This design was run with a modified .lib file in place of the original IHP SG13G2 PDK's. Gate delays, capacitances and power were changed (see the excerpt below), so these are not the results of the original IHP SG13G2. The PDK's .lef, .gds and wire RC files are unchanged.

<file path="config.mk">
export PLATFORM = ihp-sg13g2
export DESIGN_NAME = mvau_inp_buffer_flat
export DESIGN_NICKNAME = d
export VERILOG_FILES = /design/src/rtl/mvau_defn.sv /design/src/rtl/mvau_inp_buffer_if.sv /design/src/rtl/mvau_ib_mem.sv /design/src/rtl/mvau_inp_buffer.sv /design/src/flat_wrapper.sv
export SDC_FILE = /design/constraint.sdc
export NUM_CORES = 1
export LEC_CHECK = 0
export BUFFER_PORTS_ARGS = -buffer_cell sg13g2_buf_2
export CORE_MARGIN = 20
export CORE_UTILIZATION = 30
export CTS_BUF_LIST = sg13g2_buf_16
export DETAILED_ROUTE_END_ITERATION = 12
export GPL_TIMING_DRIVEN = 1
export LIB_FILES = /design/modified/sg13g2_stdcell_typ_1p20V_25C.lib
export SETUP_SLACK_MARGIN = 0.15
export SLEW_MARGIN = 20
export SYNTH_ARGS = -nofsm -noshare
export SYNTH_HDL_FRONTEND = slang
export SYNTH_HIERARCHICAL = 1
export SYNTH_SLANG_ARGS = --single-unit
export TNS_END_PERCENT = 1
</file>
<file path="constraint.sdc">
create_clock -name clk -period 3 [get_ports clk]
set_clock_uncertainty 0.2 [all_clocks]
set_input_delay 0.15 -clock clk [delete_from_list [all_inputs] [get_ports clk]]
set_output_delay 0.15 -clock clk [all_outputs]
set_load 0.1 [all_outputs]
</file>
<file path="src/rtl/mvau_defn.sv">
// Shared MVAU definitions: default geometry, sf_cnt width rule and activation word type.
package mvau_defn;

    function automatic int sfWidth(input int sf);
        return (sf > 1) ? $clog2(sf) : 1;
    endfunction

    localparam int MVAU_SIMD = 2;
    localparam int MVAU_TI   = 4;
    localparam int MVAU_SF   = 8;
    localparam int MVAU_SF_T = sfWidth(MVAU_SF);

    typedef logic [0:MVAU_SIMD-1][MVAU_TI-1:0] act_word_t;

endpackage

</file>
<file path="src/rtl/mvau_inp_buffer_if.sv">
// Handshake and data bundle between the control block, the input buffer and the PE array.
interface mvau_inp_buffer_if #(
    parameter int SIMD = 2,
    parameter int TI   = 4,
    parameter int SF_T = 3
);
    logic                 in_v;
    logic [SIMD*TI-1:0]   in_data;
    logic                 ib_wen;
    logic                 ib_ren;
    logic [SF_T-1:0]      sf_cnt;
    logic                 in_rdy;
    logic                 out_v;
    logic [SIMD*TI-1:0]   out_act;
    logic                 err;

    modport master (
        output in_v, in_data, ib_wen, ib_ren, sf_cnt,
        input  in_rdy, out_v, out_act, err
    );

    modport slave (
        input  in_v, in_data, ib_wen, ib_ren, sf_cnt,
        output in_rdy, out_v, out_act, err
    );

endinterface

</file>
<file path="src/rtl/mvau_ib_mem.sv">
// Input buffer storage: one synchronous write port, one combinational read port, no reset.
module mvau_ib_mem #(
    parameter int WIDTH = 8,
    parameter int DEPTH = 8,
    parameter int AW    = 3
)(
    input  logic             clk,
    input  logic             wen_i,
    input  logic [AW-1:0]    waddr_i,
    input  logic [WIDTH-1:0] wdata_i,
    input  logic [AW-1:0]    raddr_i,
    output logic [WIDTH-1:0] rdata_o
);

    logic [WIDTH-1:0] mem [DEPTH];

    always_ff @(posedge clk) begin
        if (wen_i) begin
            mem[waddr_i] <= wdata_i;
        end
    end

    assign rdata_o = mem[raddr_i];

endmodule

</file>
<file path="src/rtl/mvau_inp_buffer.sv">
// MVAU input activation buffer: records the first tile row's vector and replays it for later rows.
// Optional sticky protocol error flag built only when MVAU_IB_ERRCHK_EN is defined.
module mvau_inp_buffer
    import mvau_defn::*;
#(
    parameter int SIMD = MVAU_SIMD,
    parameter int TI   = MVAU_TI,
    parameter int SF   = MVAU_SF,
    parameter int SF_T = sfWidth(SF)
)(
    input  logic             clk,
    input  logic             rst_n,
    mvau_inp_buffer_if.slave bus
);

    localparam int W = SIMD * TI;

    logic [31:0]   sfCntExt;
    logic          inRange;
    logic          wrAccept;
    logic          rdAccept;
    logic [W-1:0]  rdData;
    logic          outVD,   outVQ;
    logic [W-1:0]  outActD, outActQ;

    assign bus.in_rdy = bus.ib_wen;

    assign sfCntExt = 32'(bus.sf_cnt);
    assign inRange  = sfCntExt < 32'(SF);
    // Write pass always wins over replay, so the memory never sees a same-address read/write.
    assign wrAccept = bus.ib_wen & bus.in_v & inRange;
    assign rdAccept = bus.ib_ren & ~bus.ib_wen & inRange;

    mvau_ib_mem #(
        .WIDTH (W),
        .DEPTH (SF),
        .AW    (SF_T)
    ) u_mem (
        .clk     (clk),
        .wen_i   (wrAccept & rst_n),
        .waddr_i (bus.sf_cnt),
        .wdata_i (bus.in_data),
        .raddr_i (bus.sf_cnt),
        .rdata_o (rdData)
    );

    always_comb begin
        outVD   = 1'b0;
        outActD = outActQ;
        if (wrAccept) begin
            outVD   = 1'b1;
            outActD = bus.in_data;
        end else if (rdAccept) begin
            outVD   = 1'b1;
            outActD = rdData;
        end
    end

    always_ff @(posedge clk) begin
        if (!rst_n) begin
            outVQ   <= 1'b0;
            outActQ <= '0;
        end else begin
            outVQ   <= outVD;
            outActQ <= outActD;
        end
    end

    assign bus.out_v   = outVQ;
    assign bus.out_act = outActQ;

`ifdef MVAU_IB_ERRCHK_EN
    logic underrun;
    logic rangeErr;
    logic errD, errQ;

    // Underrun: control asked for a write-pass word that upstream did not supply.
    assign underrun = bus.ib_wen & ~bus.in_v;
    assign rangeErr = (bus.ib_wen | bus.ib_ren) & ~inRange;

    always_comb begin
        errD = errQ | underrun | rangeErr;
    end

    always_ff @(posedge clk) begin
        if (!rst_n) begin
            errQ <= 1'b0;
        end else begin
            errQ <= errD;
        end
    end

    assign bus.err = errQ;
`else
    assign bus.err = 1'b0;
`endif

endmodule

</file>
<file path="src/flat_wrapper.sv">
// flat-port wrapper written by rule: the top's interface ports become plain ports
module mvau_inp_buffer_flat import mvau_defn::*;
#(
    parameter int SIMD = MVAU_SIMD,
    parameter int TI   = MVAU_TI,
    parameter int SF   = MVAU_SF,
    parameter int SF_T = sfWidth(SF)
)
  (clk, rst_n, bus_in_v, bus_in_data, bus_ib_wen, bus_ib_ren, bus_sf_cnt, bus_in_rdy, bus_out_v, bus_out_act, bus_err);
  mvau_inp_buffer_if #(.SIMD(SIMD), .TI(TI), .SF_T(SF_T)) bus_i ();
  input  logic clk;
  input  logic rst_n;
  input wire logic [$bits(bus_i.in_v)-1:0] bus_in_v;
  input wire logic [$bits(bus_i.in_data)-1:0] bus_in_data;
  input wire logic [$bits(bus_i.ib_wen)-1:0] bus_ib_wen;
  input wire logic [$bits(bus_i.ib_ren)-1:0] bus_ib_ren;
  input wire logic [$bits(bus_i.sf_cnt)-1:0] bus_sf_cnt;
  output wire logic [$bits(bus_i.in_rdy)-1:0] bus_in_rdy;
  output wire logic [$bits(bus_i.out_v)-1:0] bus_out_v;
  output wire logic [$bits(bus_i.out_act)-1:0] bus_out_act;
  output wire logic [$bits(bus_i.err)-1:0] bus_err;
  assign bus_i.in_v = bus_in_v;
  assign bus_i.in_data = bus_in_data;
  assign bus_i.ib_wen = bus_ib_wen;
  assign bus_i.ib_ren = bus_ib_ren;
  assign bus_i.sf_cnt = bus_sf_cnt;
  assign bus_in_rdy = bus_i.in_rdy;
  assign bus_out_v = bus_i.out_v;
  assign bus_out_act = bus_i.out_act;
  assign bus_err = bus_i.err;
  mvau_inp_buffer #(.SIMD(SIMD), .TI(TI), .SF(SF), .SF_T(SF_T)) u_core (.clk(clk), .rst_n(rst_n), .bus(bus_i));
endmodule
</file>
<file path="ihp-sg13g2_excerpts/config.mk">
# From ihp-sg13g2/config.mk (excerpt)
# A value set with ?= is a default, which the design's own settings replace.
export DONT_USE_CELLS += \
sg13g2_lgcp_1 \
sg13g2_sighold \
sg13g2_slgcp_1 \
sg13g2_dfrbp_2
export CORE_MARGIN ?= 17.5
export PLACE_DENSITY ?= 0.65
export MIN_ROUTING_LAYER    ?= Metal2
export MAX_ROUTING_LAYER    ?= Metal5
</file>
<file path="ihp-sg13g2_excerpts/tech.lef">
# From ihp-sg13g2/lef/sg13g2_tech.lef (excerpt)
LAYER Metal1
  TYPE ROUTING ;
  DIRECTION HORIZONTAL ;
  PITCH 0.42 ;
  WIDTH 0.16 ;
END Metal1
LAYER Metal2
  TYPE ROUTING ;
  DIRECTION VERTICAL ;
  PITCH 0.48 ;
  WIDTH 0.20 ;
END Metal2
LAYER Metal3
  TYPE ROUTING ;
  DIRECTION HORIZONTAL ;
  PITCH 0.42 ;
  WIDTH 0.20 ;
END Metal3
LAYER Metal4
  TYPE ROUTING ;
  DIRECTION VERTICAL ;
  PITCH 0.48 ;
  WIDTH 0.20 ;
END Metal4
LAYER Metal5
  TYPE ROUTING ;
  DIRECTION HORIZONTAL ;
  PITCH 0.42 ;
  WIDTH 0.20 ;
END Metal5
# From ihp-sg13g2/lef/sg13g2_stdcell.lef (excerpt)
SITE CoreSite
  CLASS CORE ;
  SIZE 0.48 BY 3.78 ;
END CoreSite
</file>
<file path="ihp-sg13g2_excerpts/setRC.tcl">
# From ihp-sg13g2/setRC.tcl (excerpt)
# Resistance in kohm and capacitance in pF, per um of wire. Final timing uses extracted values instead.
set_layer_rc -layer Metal2 -resistance 2.53519E-03 -capacitance 1.69121E-04
set_layer_rc -layer Metal3 -resistance 1.54329E-03 -capacitance 1.82832E-04
set_layer_rc -layer Metal4 -resistance 6.31424E-04 -capacitance 1.66454E-04
set_layer_rc -layer Metal5 -resistance 6.84051E-04 -capacitance 8.57431E-05
set_wire_rc -signal -resistance 2.07259E-03 -capacitance 1.73072E-04
set_wire_rc -clock -resistance 2.48603E-03 -capacitance 1.44812E-04
</file>
<file path="ihp-sg13g2_excerpts/modified/cells.lib">
/* modified .lib (not the original values) */
/* Excerpt of the modified library that the flow read. It holds, for a selection of cell families,
   the type with the most total area after synthesis of run 1. Some cells of the worst setup path
   after synthesis of run 1 are included. Delay tables are given for some arcs of that path, cut to
   the rows and columns near its slews and loads. Where several tables fit an arc's edges, the
   slowest sets its delay; tables that set no delay on this path are left out. The other tables are
   samples, cut to their first index points. Everything else is left out. */
/* /design/modified/sg13g2_stdcell_typ_1p20V_25C.lib (modified) */
library (sg13g2_stdcell_typ_1p20V_25C) {
  delay_model : table_lookup;
  capacitive_load_unit (1,pf);
  leakage_power_unit : "1pW";
  time_unit : "1ns";
  voltage_unit : "1V";
  input_threshold_pct_fall : 50;
  input_threshold_pct_rise : 50;
  nom_voltage : 1.2;
  output_threshold_pct_fall : 50;
  output_threshold_pct_rise : 50;
  slew_lower_threshold_pct_fall : 20;
  slew_lower_threshold_pct_rise : 20;
  slew_upper_threshold_pct_fall : 80;
  slew_upper_threshold_pct_rise : 80;
  power_lut_template (POWER_7x7ds1) {
    variable_1 : input_transition_time;
    variable_2 : total_output_net_capacitance;
  }
  lu_table_template (TIMING_DELAY_7x7ds1) {
    variable_1 : input_net_transition;
    variable_2 : total_output_net_capacitance;
  }
  power_lut_template (passive_POWER_7x1ds1) {
    variable_1 : input_transition_time;
  }
  cell (sg13g2_a21o_1) {
    area : 12.7008;
    cell_leakage_power : 104.475;
    pin (X) {
      direction : "output";
      function : "((A1*A2)+B1)";
      timing () {
        related_pin : "A1";
        timing_sense : positive_unate;
        timing_type : combinational;
        cell_rise (TIMING_DELAY_7x7ds1) {
          index_1 ("0.0186, 0.0966, 0.174");
          index_2 ("0.001, 0.0234, 0.039");
          values ( \
            "0.0831918, 0.156004, 0.201337", \
            "0.120142, 0.193083, 0.238395", \
            "0.146329, 0.220426, 0.265773" \
          );
        }
      }
    }
    pin (A1) {
      direction : "input";
      capacitance : 0.002473;
    }
    pin (A2) {
      direction : "input";
      capacitance : 0.00255468;
    }
    pin (B1) {
      direction : "input";
      capacitance : 0.00239478;
    }
  }
  cell (sg13g2_buf_2) {
    area : 9.072;
    pin (X) {
      direction : "output";
      function : "A";
      timing () {
        related_pin : "A";
        timing_sense : positive_unate;
        timing_type : combinational;
        cell_rise (TIMING_DELAY_7x7ds1) {
          index_1 ("0.0186, 0.0966");
          index_2 ("0.001, 0.0468");
          values ( \
            "0.0577503, 0.129988", \
            "0.0963137, 0.169665" \
          );
        }
      }
    }
    pin (A) {
      direction : "input";
      capacitance : 0.00280261;
    }
  }
  cell (sg13g2_buf_8) {
    area : 23.5872;
    cell_leakage_power : 505.664;
    pin (X) {
      direction : "output";
      function : "A";
    }
    pin (A) {
      direction : "input";
      capacitance : 0.00916538;
    }
  }
  cell (sg13g2_dfrbpq_1) {
    area : 48.9888;
    cell_leakage_power : 382.887;
    pin (Q) {
      direction : "output";
      function : "IQ";
      timing () {
        related_pin : "CLK";
        timing_sense : non_unate;
        timing_type : rising_edge;
        cell_rise (TIMING_DELAY_7x7ds1) {
          index_1 ("0.0186, 0.0966, 0.174");
          index_2 ("0.001, 0.0234");
          values ( \
            "0.126613, 0.17946", \
            "0.157045, 0.210359", \
            "0.177837, 0.231053" \
          );
        }
      }
    }
    pin (CLK) {
      direction : "input";
      capacitance : 0.0034898;
      internal_power () {
        rise_power (passive_POWER_7x1ds1) {
          index_1 ("0.0186, 0.0966");
          values ( \
            "0.0112677, 0.0108737" \
          );
        }
      }
    }
    pin (D) {
      direction : "input";
      capacitance : 0.00178872;
    }
    pin (RESET_B) {
      direction : "input";
      capacitance : 0.00640919;
    }
    ff (IQ,IQN) {
      clear : "RESET_B'";
      clocked_on : "CLK";
      next_state : "D";
    }
  }
  cell (sg13g2_inv_1) {
    area : 5.4432;
    cell_leakage_power : 46.6224;
    pin (Y) {
      direction : "output";
      function : "!(A)";
      timing () {
        related_pin : "A";
        timing_sense : negative_unate;
        timing_type : combinational;
        cell_fall (TIMING_DELAY_7x7ds1) {
          index_1 ("0.0186, 0.0966");
          index_2 ("0.001, 0.0234, 0.039");
          values ( \
            "0.0143163, 0.0519467, 0.0767578", \
            "0.0285726, 0.084852, 0.111947" \
          );
        }
      }
    }
    pin (A) {
      direction : "input";
      capacitance : 0.00338359;
    }
  }
  cell (sg13g2_mux2_1) {
    area : 18.144;
    cell_leakage_power : 165.047;
    pin (X) {
      direction : "output";
      function : "(!S*A0)+(S*A1)";
      timing () {
        related_pin : "S";
        timing_sense : negative_unate;
        timing_type : combinational;
        when : "(A0 * !A1)";
        cell_rise (TIMING_DELAY_7x7ds1) {
          index_1 ("0.0186, 0.0966, 0.174");
          index_2 ("0.001, 0.0234, 0.039");
          values ( \
            "0.0658703, 0.105338, 0.130238", \
            "0.0848519, 0.124379, 0.149286", \
            "0.0966566, 0.136169, 0.161031" \
          );
        }
      }
      internal_power () {
        related_pin : "S";
        rise_power (POWER_7x7ds1) {
          index_1 ("0.0186, 0.0966, 0.174");
          index_2 ("0.001, 0.0234, 0.039");
          values ( \
            "0.00925831, 0.00964652, 0.00967457", \
            "0.00916514, 0.00953366, 0.00959323", \
            "0.00913331, 0.00942962, 0.00949246" \
          );
        }
      }
    }
    pin (A0) {
      direction : "input";
      capacitance : 0.00367033;
    }
    pin (A1) {
      direction : "input";
      capacitance : 0.00380769;
    }
    pin (S) {
      direction : "input";
      capacitance : 0.00666641;
    }
  }
  cell (sg13g2_nand2b_1) {
    area : 9.072;
    pin (Y) {
      direction : "output";
      function : "!(!A_N*B)";
      timing () {
        related_pin : "A_N";
        timing_sense : positive_unate;
        timing_type : combinational;
        cell_fall (TIMING_DELAY_7x7ds1) {
          index_1 ("0.0186, 0.0966");
          index_2 ("0.001, 0.0234, 0.039");
          values ( \
            "0.0645298, 0.163447, 0.229448", \
            "0.0977038, 0.197232, 0.263392" \
          );
        }
      }
    }
    pin (A_N) {
      direction : "input";
      capacitance : 0.00224218;
    }
    pin (B) {
      direction : "input";
      capacitance : 0.00302537;
    }
  }
  cell (sg13g2_nand2b_2) {
    area : 14.5152;
    cell_leakage_power : 201.692;
    pin (Y) {
      direction : "output";
      function : "!(!A_N*B)";
    }
    pin (A_N) {
      direction : "input";
      capacitance : 0.00219968;
    }
    pin (B) {
      direction : "input";
      capacitance : 0.00561566;
    }
  }
  cell (sg13g2_nor2_1) {
    area : 7.2576;
    pin (Y) {
      direction : "output";
      function : "!(A+B)";
      timing () {
        related_pin : "A";
        timing_sense : negative_unate;
        timing_type : combinational;
        cell_rise (TIMING_DELAY_7x7ds1) {
          index_1 ("0.0186, 0.0966");
          index_2 ("0.001, 0.0234");
          values ( \
            "0.0268467, 0.110667", \
            "0.0419908, 0.130586" \
          );
        }
      }
    }
    pin (A) {
      direction : "input";
      capacitance : 0.00380085;
    }
    pin (B) {
      direction : "input";
      capacitance : 0.00364882;
    }
  }
  cell (sg13g2_nor2_2) {
    area : 10.8864;
    cell_leakage_power : 204.009;
    pin (Y) {
      direction : "output";
      function : "!(A+B)";
    }
    pin (A) {
      direction : "input";
      capacitance : 0.00725415;
    }
    pin (B) {
      direction : "input";
      capacitance : 0.0070054;
    }
  }
  cell (sg13g2_o21ai_1) {
    area : 9.072;
    cell_leakage_power : 75.984;
    pin (Y) {
      direction : "output";
      function : "!((A1+A2)*B1)";
      timing () {
        related_pin : "A1";
        timing_sense : negative_unate;
        timing_type : combinational;
        cell_rise (TIMING_DELAY_7x7ds1) {
          index_1 ("0.0186, 0.0966");
          index_2 ("0.001, 0.0234, 0.039");
          values ( \
            "0.0494627, 0.165484, 0.244928", \
            "0.0705577, 0.189464, 0.269117" \
          );
        }
      }
      internal_power () {
        related_pin : "B1";
        rise_power (POWER_7x7ds1) {
          index_1 ("0.0186, 0.0966, 0.174");
          index_2 ("0.001, 0.0234");
          values ( \
            "0.00220946, 0.00287948", \
            "0.00200937, 0.00257155", \
            "0.00220282, 0.00238282" \
          );
        }
      }
    }
    pin (A1) {
      direction : "input";
      capacitance : 0.00387728;
    }
    pin (A2) {
      direction : "input";
      capacitance : 0.00384169;
    }
    pin (B1) {
      direction : "input";
      capacitance : 0.00369107;
    }
  }
  cell (sg13g2_or2_1) {
    area : 9.072;
    cell_leakage_power : 70.0859;
    pin (X) {
      direction : "output";
      function : "(A+B)";
      timing () {
        related_pin : "A";
        timing_sense : positive_unate;
        timing_type : combinational;
        cell_rise (TIMING_DELAY_7x7ds1) {
          index_1 ("0.0186, 0.0966");
          index_2 ("0.001, 0.0234");
          values ( \
            "0.035511, 0.0770748", \
            "0.0589242, 0.100818" \
          );
        }
      }
    }
    pin (A) {
      direction : "input";
      capacitance : 0.00318469;
    }
    pin (B) {
      direction : "input";
      capacitance : 0.00296328;
    }
  }
  cell (sg13g2_tiehi) {
    area : 7.2576;
    cell_leakage_power : 50.5175;
    pin (L_HI) {
      direction : "output";
      function : "1";
    }
  }
}
</file>
Results with the modified .lib:
==> The excerpt's cells in the synthesized netlist of run 1 <==
{ "synth_cell_usage": {"columns": ["cell", "count", "area_um2"], "rows": [
  ["dfrbpq_1", 73, 3576.2],
  ["mux2_1", 72, 1306.4],
  ["o21ai_1", 16, 145.2],
  ["a21o_1", 8, 101.6],
  ["buf_8", 4, 94.3],
  ["nor2_2", 5, 54.4],
  ["nand2b_2", 3, 43.5],
  ["buf_2", 3, 27.2],
  ["nand2b_1", 3, 27.2],
  ["nor2_1", 2, 14.5],
  ["tiehi", 2, 14.5],
  ["or2_1", 1, 9.1],
  ["inv_1", 1, 5.4],
  ["types not in the excerpt (8)", 43, 881.8],
  ["total", 236, 6301.4]
]} }

==> Worst setup path after synthesis of run 1, arc by arc <==
No wires, ideal clock.
{ "synth_launch": {"path_kind": "input port to flip-flop", "port_arrival_ns": 0.1500} }
{ "synth_path_arcs": {"columns": ["cell", "pins", "edge_in_out", "input_transition_ns", "load_cap_pF", "cell_delay_ns"], "rows": [
  ["buf_2", "A->X", "rise->rise", 0.0000, 0.0338, 0.1001],
  ["inv_1", "A->Y", "rise->fall", 0.0808, 0.0064, 0.0383],
  ["nor2_1", "A->Y", "fall->rise", 0.0270, 0.0114, 0.0676],
  ["nand2_2", "A->Y", "rise->fall", 0.0792, 0.0195, 0.0940],
  ["nand2b_1", "A_N->Y", "fall->fall", 0.0799, 0.0028, 0.0984],
  ["buf_2", "A->X", "fall->fall", 0.0361, 0.0528, 0.1420],
  ["mux2_1", "S->X", "fall->rise", 0.0937, 0.0018, 0.0855]
]} }
{ "synth_capture": {"arrival_time_ns": 0.7758, "required_time_ns": 2.7074, "slack_ns": 1.9316} }

Results with the modified .lib:
==> results of run 1 <==
## cell families after synthesis
group	synth area share
other cells	0.00346
simple gates	0.0282
buf+inv	0.0446
mux	0.304
compound gates	0.0521
flops	0.568
## flip-flops by register name (all words and copies together), names as in the netlist
signal and count:
u_core/u_mem/mem 64, u_core/bus.out_act 8, u_core/bus.out_v 1
## layout by cell type, fill, tap and decap left out
master / n
sg13g2_buf_16: 17
sg13g2_nand2b_1: 3
sg13g2_buf_1: 19
sg13g2_a21oi_1: 9
sg13g2_or2_1: 1
sg13g2_o21ai_1: 16
sg13g2_nor2_1: 2
sg13g2_mux2_1: 72
sg13g2_tiehi: 73
sg13g2_buf_2: 25
sg13g2_nor2_2: 5
sg13g2_nand2b_2: 3
sg13g2_nand2_1: 1
sg13g2_mux4_1: 16
sg13g2_inv_1: 8
sg13g2_tielo: 1
sg13g2_dfrbpq_1: 73
sg13g2_a21o_1: 8
sg13g2_nand2_2: 2
sg13g2_dlygate4sd3_1: 12
## layout make-up
cell class / count / area, sq um / area share
clock buffers: 17 / 771 / 0.0975
clock inverters: 7 / 38.1 / 0.00482
inverters: 1 / 5.44 / 0.000688
multi-input cells: 138 / 2420 / 0.306
flip-flops and latches: 73 / 3580 / 0.452
tie cells: 74 / 537 / 0.0679
repair buffers: 56 / 561 / 0.0709
## report_power, final
part | total (mW) | switching [mW] | internal [mW]
Combinational | 0.315 | 0.134 | 0.181
Sequential | 1.64 | 0.0684 | 1.58
Clock | 1.56 | 0.368 | 1.19
## worst paths after layout
check / endpoint / from
max: u_core/bus.out_act[4]$_SDFFE_PN0P_ / bus_sf_cnt[2]
max reg2reg: u_core/bus.out_act[4]$_SDFFE_PN0P_ / u_core/u_mem/mem[6][4]$_DFFE_PP_
min reg2reg: u_core/u_mem/mem[5][4]$_DFFE_PP_ / u_core/u_mem/mem[5][4]$_DFFE_PP_
min: u_core/u_mem/mem[5][4]$_DFFE_PP_ / u_core/u_mem/mem[5][4]$_DFFE_PP_
## metrics by stage
stage	hold slack (ns)	power [mW]	setup slack [ns]
3_3_place_gp	0.0252	1.95	1.58
4_1_cts	0.0328	3.54	1.46
3_5_place_dp	0.0267	1.96	1.59
2_1_floorplan	0.0186	1.89	1.93
6_report	0.0302	3.52	1.43
5_1_grt	0.0370	3.61	1.39
## metal layers
metal   up-vias  wire [microns]
Metal1     1116               -
Metal2      938            5420
Metal3       28            4750
Metal4        0             239
Metal5        -               0
==> impl_results.rst, run 1 <==
.. list-table::
   :header-rows: 1

   * - Metric
     - Value
   * - Max-slew violation count
     - 0
   * - Number of global-route vias before repair
     - 2316
   * - Ant. Diodes
     - 0
   * - Top flip-flop cell by instance count after synthesis
     - sg13g2_dfrbpq_1
   * - Placed standard-cell area
     - 6910 sq um
   * - Initial standard-cell utilization of the core
     - 0.312
   * - Vias
     - 2082
   * - Fraction of layout instances using a drive strength above 1
     - 0.142
   * - Weighted congestion at the end of routability-driven global placement
     - 0.454
   * - Maximum frequency from static timing analysis
     - 637 MHz
   * - Remaining Overflow, GRT
     - 0
   * - Placement Rows
     - 37
   * - HPWL reported at the end of detailed placement
     - 7450 microns
   * - Metal3 global-route usage
     - 0.0700
   * - GRT Overall Usage
     - 0.0432
   * - PortBufs
     - 25
   * - Fin. Hold Viols
     - 0
   * - Outcome
     - complete, but fails checks
   * - Filler-free cell count of the finished design
     - 366
   * - Number of distinct standard cells referenced by the synthesized netlist
     - 21
   * - Crit path required time
     - 2.93 ns
   * - Number of hold-repair buffers added at the cts stage
     - 12
   * - Boundary pin count
     - 27
   * - Number of failing setup endpoints in the final timing report
     - 0
   * - Clock tree sinks
     - 73
   * - Post-CTS setup-driven buffer insertion count
     - 0
   * - Stage delay of the slowest cell on the critical path
     - 0.46 ns
   * - Crit share post-route
     - 0.524
   * - Number of cell instances on the worst register-to-register path
     - 5
   * - Max Fanout on Critical Path
     - 8
   * - Cell with the biggest individual delay on the critical path
     - sg13g2_buf_1
   * - Actual transition at the worst max-transition pin
     - 0.554 ns
   * - Vias per Instance
     - 5.69
   * - Post-synthesis instance area
     - 6300 sq um
   * - Leakage power figure
     - 709 nW
   * - DRC Markers
     - 0
   * - Path class of the lowest-slack min-delay path
     - reg -> reg
   * - Syn. warnings
     - 5
   * - Violations in the final reports
     - max-fanout violations
   * - Clock network latency to the later pin of the worst-skew pair
     - 0.22 ns
   * - Chip Width
     - 185 microns
   * - Average cell area after synthesis
     - 26.7 sq um
   * - Global-route Metal2 utilization
     - 0.104
   * - Count of buffer and inverter cells on the critical path
     - 3
   * - Clock tree from TritonCTS
     - done
   * - Startpoint Class
     - primary input
   * - RSZ-0062 raised after global routing
     - false
   * - Top-area cell type share of the netlist area
     - 0.568
   * - Main area contributors after synthesis
     - sg13g2_dfrbpq_1, sg13g2_mux2_1, sg13g2_mux4_1
   * - Root cell of the clock tree
     - sg13g2_buf_16
   * - Clock tree buffer depth
     - 2
   * - Global-route wire length before repair
     - 16000 microns
   * - Family with the most delay on the worst path
     - buffers and inverters
   * - Number of violations reported at the end of detailed-routing iteration 0
     - 67
   * - Htree depth
     - 4
   * - DIE AREA
     - 34200 sq um
   * - CP Data Arrival Time
     - 1.50 ns
   * - Synth area leader
     - sg13g2_dfrbpq_1
   * - Total wire length
     - 10400 microns
   * - R2R setup slack
     - 1.87 ns
   * - Hold-critical path depth
     - 1
   * - Critical-path cell list
     - buf_2 > buf_1 > mux4_1 > mux2_1 > o21ai_1 > a21oi_1 > dlygate4sd3_1
   * - DRT Pass-1 Iters
     - 4
   * - Area delta synth->final
     - 25.5%
   * - Top post-synthesis cells by count
     - sg13g2_dfrbpq_1, sg13g2_mux2_1, sg13g2_mux4_1, sg13g2_o21ai_1, sg13g2_buf_1
   * - Number of logic stages on the critical path including buffering
     - 7
   * - P per Cell Area
     - 445 nW/um^2
   * - Synthesized instance count
     - 236
   * - Layout filler cell count
     - 1181
   * - Number of CTS-inserted buffers
     - 17
   * - Most crowded layer after global routing
     - Metal2
   * - Tap Cells
     - 0
   * - Die height
     - 185 microns
   * - Sequential element share of the synthesized area
     - 0.568
   * - Total non-filler cell area in the finished layout
     - 7910 sq um
   * - Max Cap Violations
     - 0
   * - Minimum period implied by the final worst setup slack
     - 1.57 ns
   * - Number of antenna-violating nets in the routed design
     - 0
   * - Cells resized by post-CTS repair
     - 0
   * - Max-fanout violation count
     - 1
   * - Drt wl/cell
     - 28.4 microns
   * - Final net count
     - 377
   * - TNS Setup
     - 0 ns
   * - Antenna violations before repair
     - 0
   * - Most common cell in the synthesized netlist
     - sg13g2_dfrbpq_1
   * - Endpoint type of the worst setup path
     - flip-flop
   * - Inst Count DP
     - 330
   * - Clock transition at the register clock pins on the worst setup and hold paths after CTS
     - 0.02 ns
   * - Critical setup path kind
     - in -> reg
   * - Largest net degree at the start of global routing
     - 17
   * - Global-route track usage on Metal4
     - 0.00252
   * - Register bit count reported by yosys
     - 73
   * - Max-slew headroom
     - 0.779
   * - Worst IR Drop VDD
     - 3.45 mV
   * - Core footprint
     - 20200 sq um
   * - Utilization of the core after routing
     - 0.391
No activity file was read; power rests on OpenSTA's default activity.
==> inputs of run 2 (changes only) <==
==> constraint.sdc (replaced) <==
create_clock -name clk -period 1.5 [get_ports clk]
set_clock_uncertainty 0.2 [all_clocks]
set_input_delay 0.075 -clock clk [delete_from_list [all_inputs] [get_ports clk]]
set_output_delay 0.075 -clock clk [all_outputs]
set_load 0.1 [all_outputs]
Results with the modified .lib:
==> impl_results.rst, run 2 (synthesis results as in run 1) <==
.. list-table::
   :header-rows: 1

   * - Metric
     - Value
   * - Family with the most delay on the worst path
     - buffers and inverters
   * - Weighted congestion at the end of routability-driven global placement
     - 0.455 (about the same)
   * - Power dissipated by switching net loads
     - 1.13 mW (+98%)
   * - DIE AREA
     - 34200 sq um (unchanged)
   * - Chip Width
     - 185 microns (unchanged)
   * - Overall power
     - 7.03 mW (+100%)
   * - P per Cell Area
     - 879 nW/um^2 (+98%)
   * - Fraction of layout instances using a drive strength above 1
     - 0.148 (+0.00577)
   * - Antenna violations before repair
     - 0 (unchanged)
   * - Most frequent cells in the layout
     - sg13g2_dfrbpq_1, sg13g2_tiehi, sg13g2_mux2_1, sg13g2_buf_2, sg13g2_buf_1
   * - Boundary pin count
     - 27 (unchanged)
   * - Post-CTS setup-driven buffer insertion count
     - 0 (unchanged)
   * - Reg with most FFs
     - u_core/u_mem/mem
   * - DRC Markers
     - 0 (unchanged)
   * - Cell with the biggest individual delay on the critical path
     - sg13g2_dlygate4sd3_1
   * - Number of failing setup endpoints in the final timing report
     - 0 (unchanged)
   * - Switching share of total power
     - 0.160 (-0.00168)
   * - Total wire length
     - 10600 microns (+2.1%)
   * - Maximum frequency from static timing analysis
     - 779 MHz
   * - Number of CTS-inserted buffers
     - 17 (unchanged)
   * - Max-slew violation count
     - 0 (unchanged)
   * - Minimum period implied by the final worst setup slack
     - 1.28 ns
   * - Area delta synth->final
     - 26.9%
   * - PortBufs
     - 25 (unchanged)
   * - Vias per Instance
     - 5.71 (+0.42%)
   * - Critical setup path kind
     - in -> reg
   * - GRT Overall Usage
     - 0.0441 (+0.000984)
   * - Startpoint Class
     - primary input
   * - Worst IR Drop VDD
     - 14.4 mV (+320%)
   * - Crit share post-route
     - 0.856
   * - Largest net degree at the start of global routing
     - 17 (unchanged)
   * - RSZ-0062 raised after global routing
     - false
   * - Ant. Diodes
     - 0 (unchanged)
   * - Final net count
     - 383 (+1.6%)
   * - Clock tree buffer depth
     - 2 (unchanged)
   * - Critical-path cell list
     - dlygate4sd3_1 > buf_2 > nand2b_2 > nand2b_2 > mux2_1
   * - Actual transition at the worst max-transition pin
     - 0.289 ns (-0.265 ns)
   * - Root cell of the clock tree
     - sg13g2_buf_16
   * - Global-route wire length before repair
     - 16200 microns (+0.99%)
   * - Clock network power share
     - 0.442 (about the same)
   * - Clock transition at the register clock pins on the worst setup and hold paths after CTS
     - 0.03 ns (about the same)
   * - Die height
     - 185 microns (unchanged)
   * - Max-fanout violation count
     - 1 (unchanged)
   * - Path class of the lowest-slack min-delay path
     - reg -> reg
   * - Cell type with the highest occurrence count on the critical path
     - sg13g2_nand2b_2
   * - Core footprint
     - 20200 sq um (unchanged)
   * - Max FFs per register
     - 64 (unchanged)
   * - Sequential fraction of design power
     - 0.468 (about the same)
   * - Endpoint type of the worst setup path
     - flip-flop
   * - Cell internal power dissipation
     - 5.90 mW (+100%)
   * - Clock tree from TritonCTS
     - done
   * - Number of violations reported at the end of detailed-routing iteration 0
     - 104 (+55%)
   * - Crit path required time
     - 1.43 ns (-1.50 ns)
   * - Htree depth
     - 4 (unchanged)
   * - Number of antenna-violating nets in the routed design
     - 0 (unchanged)
   * - Max Fanout on Critical Path
     - 8 (unchanged)
   * - Clock tree sinks
     - 73 (unchanged)
   * - Stage delay of the slowest cell on the critical path
     - 0.37 ns (-0.09 ns)
   * - Max-slew headroom
     - 0.885 (+0.106)
   * - Combinational cell fraction of total power
     - 0.090 (about the same)
   * - Outcome
     - complete, but fails checks
   * - HPWL reported at the end of detailed placement
     - 7490 microns (+0.56%)
   * - Vias
     - 2125 (+2.1%)
   * - Clock network latency to the later pin of the worst-skew pair
     - 0.22 ns (about the same)
   * - Placement Rows
     - 37 (unchanged)
   * - Initial standard-cell utilization of the core
     - 0.312 (unchanged)
   * - Fin. Hold Viols
     - 0 (unchanged)
   * - CP Data Arrival Time
     - 1.21 ns (-0.29 ns)
   * - Number of global-route vias before repair
     - 2332 (+0.69%)
   * - DRT Pass-1 Iters
     - 4 (unchanged)
   * - TNS Setup
     - 0 ns (unchanged)
   * - Drt wl/cell
     - 28.6 microns (+0.47%)
   * - Remaining Overflow, GRT
     - 0 (unchanged)
   * - Tap Cells
     - 0 (unchanged)
   * - Max Cap Violations
     - 0 (unchanged)
   * - Violations in the final reports
     - max-fanout violations
   * - Leakage power figure
     - 702 nW (-1.1%)
   * - Count of buffer and inverter cells on the critical path
     - 2 (-1)
==> run 2: cell types whose count changed in the layout (fill, tap and decap cells not counted) <==
cell                  previous run  this run
sg13g2_buf_4                     0         2
sg13g2_dlygate4sd3_1            12        15
sg13g2_buf_2                    25        26
==> run 2: repair_timing <==
item	4_1_cts	5_1_grt
hold buffers	14	1
endpoints found under the hold margin	63	1
gates resized for setup	0	0
endpoints found under the setup margin	0	0
==> run 2: power groups by stage <==
stage	logic [mW]	clock network [mW]	registers, mW
6_report	0.636	3.10	3.29
2_1_floorplan	0.453	0	3.32
3_5_place_dp	0.595	0	3.31
5_1_grt	0.682	3.22	3.32
4_1_cts	0.634	3.13	3.29
3_3_place_gp	0.589	0	3.31
==> run 2: final cells by class <==
type / count / area (sq um)
inverter: 1 / 5.44
clock buffer: 17 / 771
timing repair buffer: 62 / 648
multi-input combinational: 138 / 2420
sequential: 73 / 3580
fill: 1191 / 12200
clock inverter: 7 / 38.1
tie: 74 / 537
==> run 2: worst paths after layout <==
| kind | start | to | slack, ns | cells past startpoint |
|---|---|---|---|---|
| worst min register to register | u_core/u_mem/mem[4][0]$_DFFE_PP_ | u_core/u_mem/mem[4][0]$_DFFE_PP_ | 0.03 | 1 |
| worst max-delay path | bus_sf_cnt[0] | u_core/u_mem/mem[0][7]$_DFFE_PP_ | 0.22 | 5 |
| worst max register to register | u_core/bus.out_act[3]$_SDFFE_PN0P_ | u_core/bus.out_act[3]$_SDFFE_PN0P_ | 0.47 | 4 |
| worst min-delay path | u_core/u_mem/mem[4][0]$_DFFE_PP_ | u_core/u_mem/mem[4][0]$_DFFE_PP_ | 0.03 | 1 |
==> run 2: through the flow <==
step | cell area [sq um] | std cells | setup WS (ns) | hold WS (ns) | utilization
final | 8000 | 372 | 0.216 | 0.0322 | 0.396
after global routing | 8000 | 372 | 0.179 | 0.0384 | 0.396
after CTS | 7980 | 371 | 0.224 | 0.00652 | 0.395
after detailed placement | 6940 | 333 | 0.352 | 0.0264 | 0.344
after global placement | 6940 | 333 | 0.367 | 0.0249 | 0.344
after floorplan | 6820 | 307 | 0.507 | 0.00802 | -
==> run 2: layer usage <==
metal / routed length (microns) / GRT usage
Metal5: 3 / 0
Metal2: 5660 / 0.110
Metal3: 4860 / 0.0711
Metal4: 100 / 0
==> inputs of run 3 (changes only) <==
--- a/config.mk
+++ b/config.mk
@@ -6,12 +6,15 @@
 export NUM_CORES = 1
 export LEC_CHECK = 0
 export BUFFER_PORTS_ARGS = -buffer_cell sg13g2_buf_2
+export CELL_PAD_IN_SITES_DETAIL_PLACEMENT = 1
+export CELL_PAD_IN_SITES_GLOBAL_PLACEMENT = 2
 export CORE_MARGIN = 20
 export CORE_UTILIZATION = 30
 export CTS_BUF_LIST = sg13g2_buf_16
 export DETAILED_ROUTE_END_ITERATION = 12
 export GPL_TIMING_DRIVEN = 1
 export LIB_FILES = /design/modified/sg13g2_stdcell_typ_1p20V_25C.lib
+export PLACE_DENSITY_LB_ADDON = 0.1
 export SETUP_SLACK_MARGIN = 0.15
 export SLEW_MARGIN = 20
 export SYNTH_ARGS = -nofsm -noshare
Results with the modified .lib:
==> impl_results.rst, run 3 (synthesis results as in run 1) <==
.. list-table::
   :header-rows: 1

   * - Metric
     - Value
   * - Clock tree buffer depth
     - 2 (unchanged)
   * - P per Cell Area
     - 879 nW/um^2 (about the same)
   * - Final net count
     - 386 (+0.78%)
   * - PortBufs
     - 25 (unchanged)
   * - Root cell of the clock tree
     - sg13g2_buf_16
   * - Area delta synth->final
     - 27.5%
   * - Minimum period implied by the final worst setup slack
     - 1.27 ns (-0.0157 ns)
   * - TNS Setup
     - 0 ns (unchanged)
   * - Cell type with the highest occurrence count on the critical path
     - sg13g2_dlygate4sd3_1
   * - Max-slew violation count
     - 0 (unchanged)
   * - Die height
     - 185 microns (unchanged)
   * - Path class of the lowest-slack min-delay path
     - in -> reg
   * - Vias per Instance
     - 5.54 (-3.1%)
   * - Remaining Overflow, GRT
     - 0 (unchanged)
   * - Most frequent cells in the layout
     - sg13g2_dfrbpq_1, sg13g2_tiehi, sg13g2_mux2_1, sg13g2_buf_2, sg13g2_buf_1
   * - Number of CTS-inserted buffers
     - 17 (unchanged)
   * - Global-route wire length before repair
     - 17300 microns (+6.8%)
   * - Antenna violations before repair
     - 0 (unchanged)
   * - Max-fanout violation count
     - 1 (unchanged)
   * - Reg with most FFs
     - u_core/u_mem/mem
   * - Total wire length
     - 11500 microns (+7.8%)
   * - Initial standard-cell utilization of the core
     - 0.312 (unchanged)
   * - CP Launch Point
     - bus_ib_ren
   * - Critical setup path kind
     - in -> reg
   * - Max-slew headroom
     - 0.877 (-0.00786)
   * - Number of global-route vias before repair
     - 2413 (+3.5%)
   * - Clock tree sinks
     - 73 (unchanged)
   * - Ant. Diodes
     - 0 (unchanged)
   * - Outcome
     - complete, but fails checks
   * - Chip Width
     - 185 microns (unchanged)
   * - Max Fanout on Critical Path
     - 4 (-4)
   * - Number of logic stages on the critical path including buffering
     - 6 (+1)
   * - GRT Overall Usage
     - 0.0478 (+0.00370)
   * - End of the worst register-to-register path
     - u_core/bus.out_act[4]$_SDFFE_PN0P_
   * - Number of violations reported at the end of detailed-routing iteration 0
     - 55 (-47%)
   * - Leakage power figure
     - 675 nW (-3.8%)
   * - CP Data Arrival Time
     - 1.19 ns (-0.02 ns)
   * - Weighted congestion at the end of routability-driven global placement
     - 0.459 (+0.95%)
   * - Stage delay of the slowest cell on the critical path
     - 0.46 ns (+0.09 ns)
   * - Violations in the final reports
     - max-fanout violations
   * - Layout filler cell count
     - 1304 (+9.5%)
   * - Number of failing setup endpoints in the final timing report
     - 0 (unchanged)
   * - Placement Rows
     - 37 (unchanged)
   * - Number of antenna-violating nets in the routed design
     - 0 (unchanged)
   * - Endpoint type of the worst setup path
     - flip-flop
   * - DRC Markers
     - 0 (unchanged)
   * - Number of cell instances on the worst register-to-register path
     - 5 (+1)
   * - Maximum frequency from static timing analysis
     - 789 MHz (+1.2%)
   * - Htree depth
     - 4 (unchanged)
   * - Tap Cells
     - 0 (unchanged)
   * - Core footprint
     - 20200 sq um (unchanged)
   * - Fraction of layout instances using a drive strength above 1
     - 0.149 (+0.00148)
   * - Startpoint Class
     - primary input
   * - Total non-filler cell area in the finished layout
     - 8030 sq um (+0.45%)
   * - Cell with the biggest individual delay on the critical path
     - sg13g2_dlygate4sd3_1
   * - DRT Pass-1 Iters
     - 4 (unchanged)
   * - Drt wl/cell
     - 30.6 microns (+6.9%)
   * - Worst IR Drop VDD
     - 10.6 mV (-27%)
   * - Critical R2R Launch
     - u_core/u_mem/mem[7][4]$_DFFE_PP_
   * - HPWL reported at the end of detailed placement
     - 8130 microns (+8.6%)
   * - Max FFs per register
     - 64 (unchanged)
   * - DIE AREA
     - 34200 sq um (unchanged)
   * - RSZ-0062 raised after global routing
     - false
   * - Clock transition at the register clock pins on the worst setup and hold paths after CTS
     - 0.03 ns (about the same)
   * - R2R setup slack
     - 0.37 ns (-0.10 ns)
   * - Actual transition at the worst max-transition pin
     - 0.308 ns (+0.0197 ns)
   * - Placed standard-cell area
     - 6940 sq um (about the same)
   * - Crit path required time
     - 1.42 ns (about the same)
   * - Clock tree from TritonCTS
     - done
   * - Boundary pin count
     - 27 (unchanged)
   * - Vias
     - 2076 (-2.3%)
   * - Critical-path cell list
     - dlygate4sd3_1 > buf_2 > nand2b_2 > dlygate4sd3_1 > o21ai_1 > a21oi_1
   * - Endpoint of the most critical setup path
     - u_core/bus.out_act[5]$_SDFFE_PN0P_
   * - Largest net degree at the start of global routing
     - 17 (unchanged)
   * - Crit share post-route
     - 0.845 (-0.0105)
   * - Fin. Hold Viols
     - 0 (unchanged)
   * - Max Cap Violations
     - 0 (unchanged)
   * - Clock network latency to the later pin of the worst-skew pair
     - 0.23 ns (about the same)
   * - Family with the most delay on the worst path
     - buffers and inverters
   * - Count of buffer and inverter cells on the critical path
     - 3 (+1)
## run 3: timing repair
item	CTS	global route
endpoints found under the hold margin	26	0
resized for setup	0	0
endpoints found under the setup margin	0	1
setup buffers	0	1
hold buffers	16	0
## run 3: worst min-delay path by stage
stage                                      from                            endpoint  slack, ns  cells past startpoint
2_1_floorplan                    bus_in_data[0]  u_core/bus.out_act[0]$_SDFFE_PN0P_      0.008                      2
3_3_place_gp   u_core/u_mem/mem[5][4]$_DFFE_PP_    u_core/u_mem/mem[5][4]$_DFFE_PP_       0.03                      1
3_5_place_dp   u_core/u_mem/mem[5][2]$_DFFE_PP_    u_core/u_mem/mem[5][2]$_DFFE_PP_       0.03                      1
4_1_cts                           bus_sf_cnt[1]    u_core/u_mem/mem[6][1]$_DFFE_PP_      0.004                      4
5_1_grt                           bus_sf_cnt[0]    u_core/u_mem/mem[5][1]$_DFFE_PP_       0.02                      4
6_report                          bus_sf_cnt[0]    u_core/u_mem/mem[5][1]$_DFFE_PP_       0.01                      4
## run 3: routing by layer
| metal | share of wire | up-vias | routed length [microns] | track usage |
|---|---|---|---|---|
| Metal5 | 0 | - | 0 | 0 |
| Metal4 | 0 | 0 | 0 | 0 |
| Metal3 | 0.51 | 0 | 5800 | 0.0863 |
| Metal2 | 0.49 | 939 | 5660 | 0.107 |
| Metal1 | - | 1137 | - | - |
## run 3: per-stage QoR
| step | hold slack (ns) | instances | setup WS (ns) | utilization | power, mW |
|---|---|---|---|---|---|
| 2_1_floorplan | 0.00802 | 307 | 0.507 | - | 3.78 |
| 3_3_place_gp | 0.0258 | 334 | 0.285 | 0.343 | 3.92 |
| 3_5_place_dp | 0.0257 | 334 | 0.273 | 0.343 | 3.92 |
| 4_1_cts | 0.00390 | 374 | 0.222 | 0.396 | 7.13 |
| 5_1_grt | 0.0242 | 375 | 0.164 | 0.398 | 7.29 |
| 6_report | 0.0118 | 375 | 0.232 | 0.398 | 7.06 |
## run 3: power by group
group	switching (mW)	total, mW	internal [mW]
clock	0.749	3.13	2.38
combinational	0.272	0.648	0.376
sequential	0.134	3.29	3.15
## run 3: worst register-to-register path, stage by stage (launching register included)
cell	delay [ns]
sg13g2_dfrbpq_1	0.15
sg13g2_mux4_1	0.12
sg13g2_mux2_1	0.07
sg13g2_o21ai_1	0.06
sg13g2_a21oi_1	0.04
sg13g2_dlygate4sd3_1	0.39
## run 3: cell type report
cell class,instances,area (sq um),area share
clock inverters,7,38.1,0.00474
flip-flops and latches,73,3580,0.445
multi-input cells,138,2420,0.301
clock buffers,17,771,0.0960
tie cells,74,537,0.0668
inverters,1,5.44,0.000678
repair buffers,65,684,0.0851
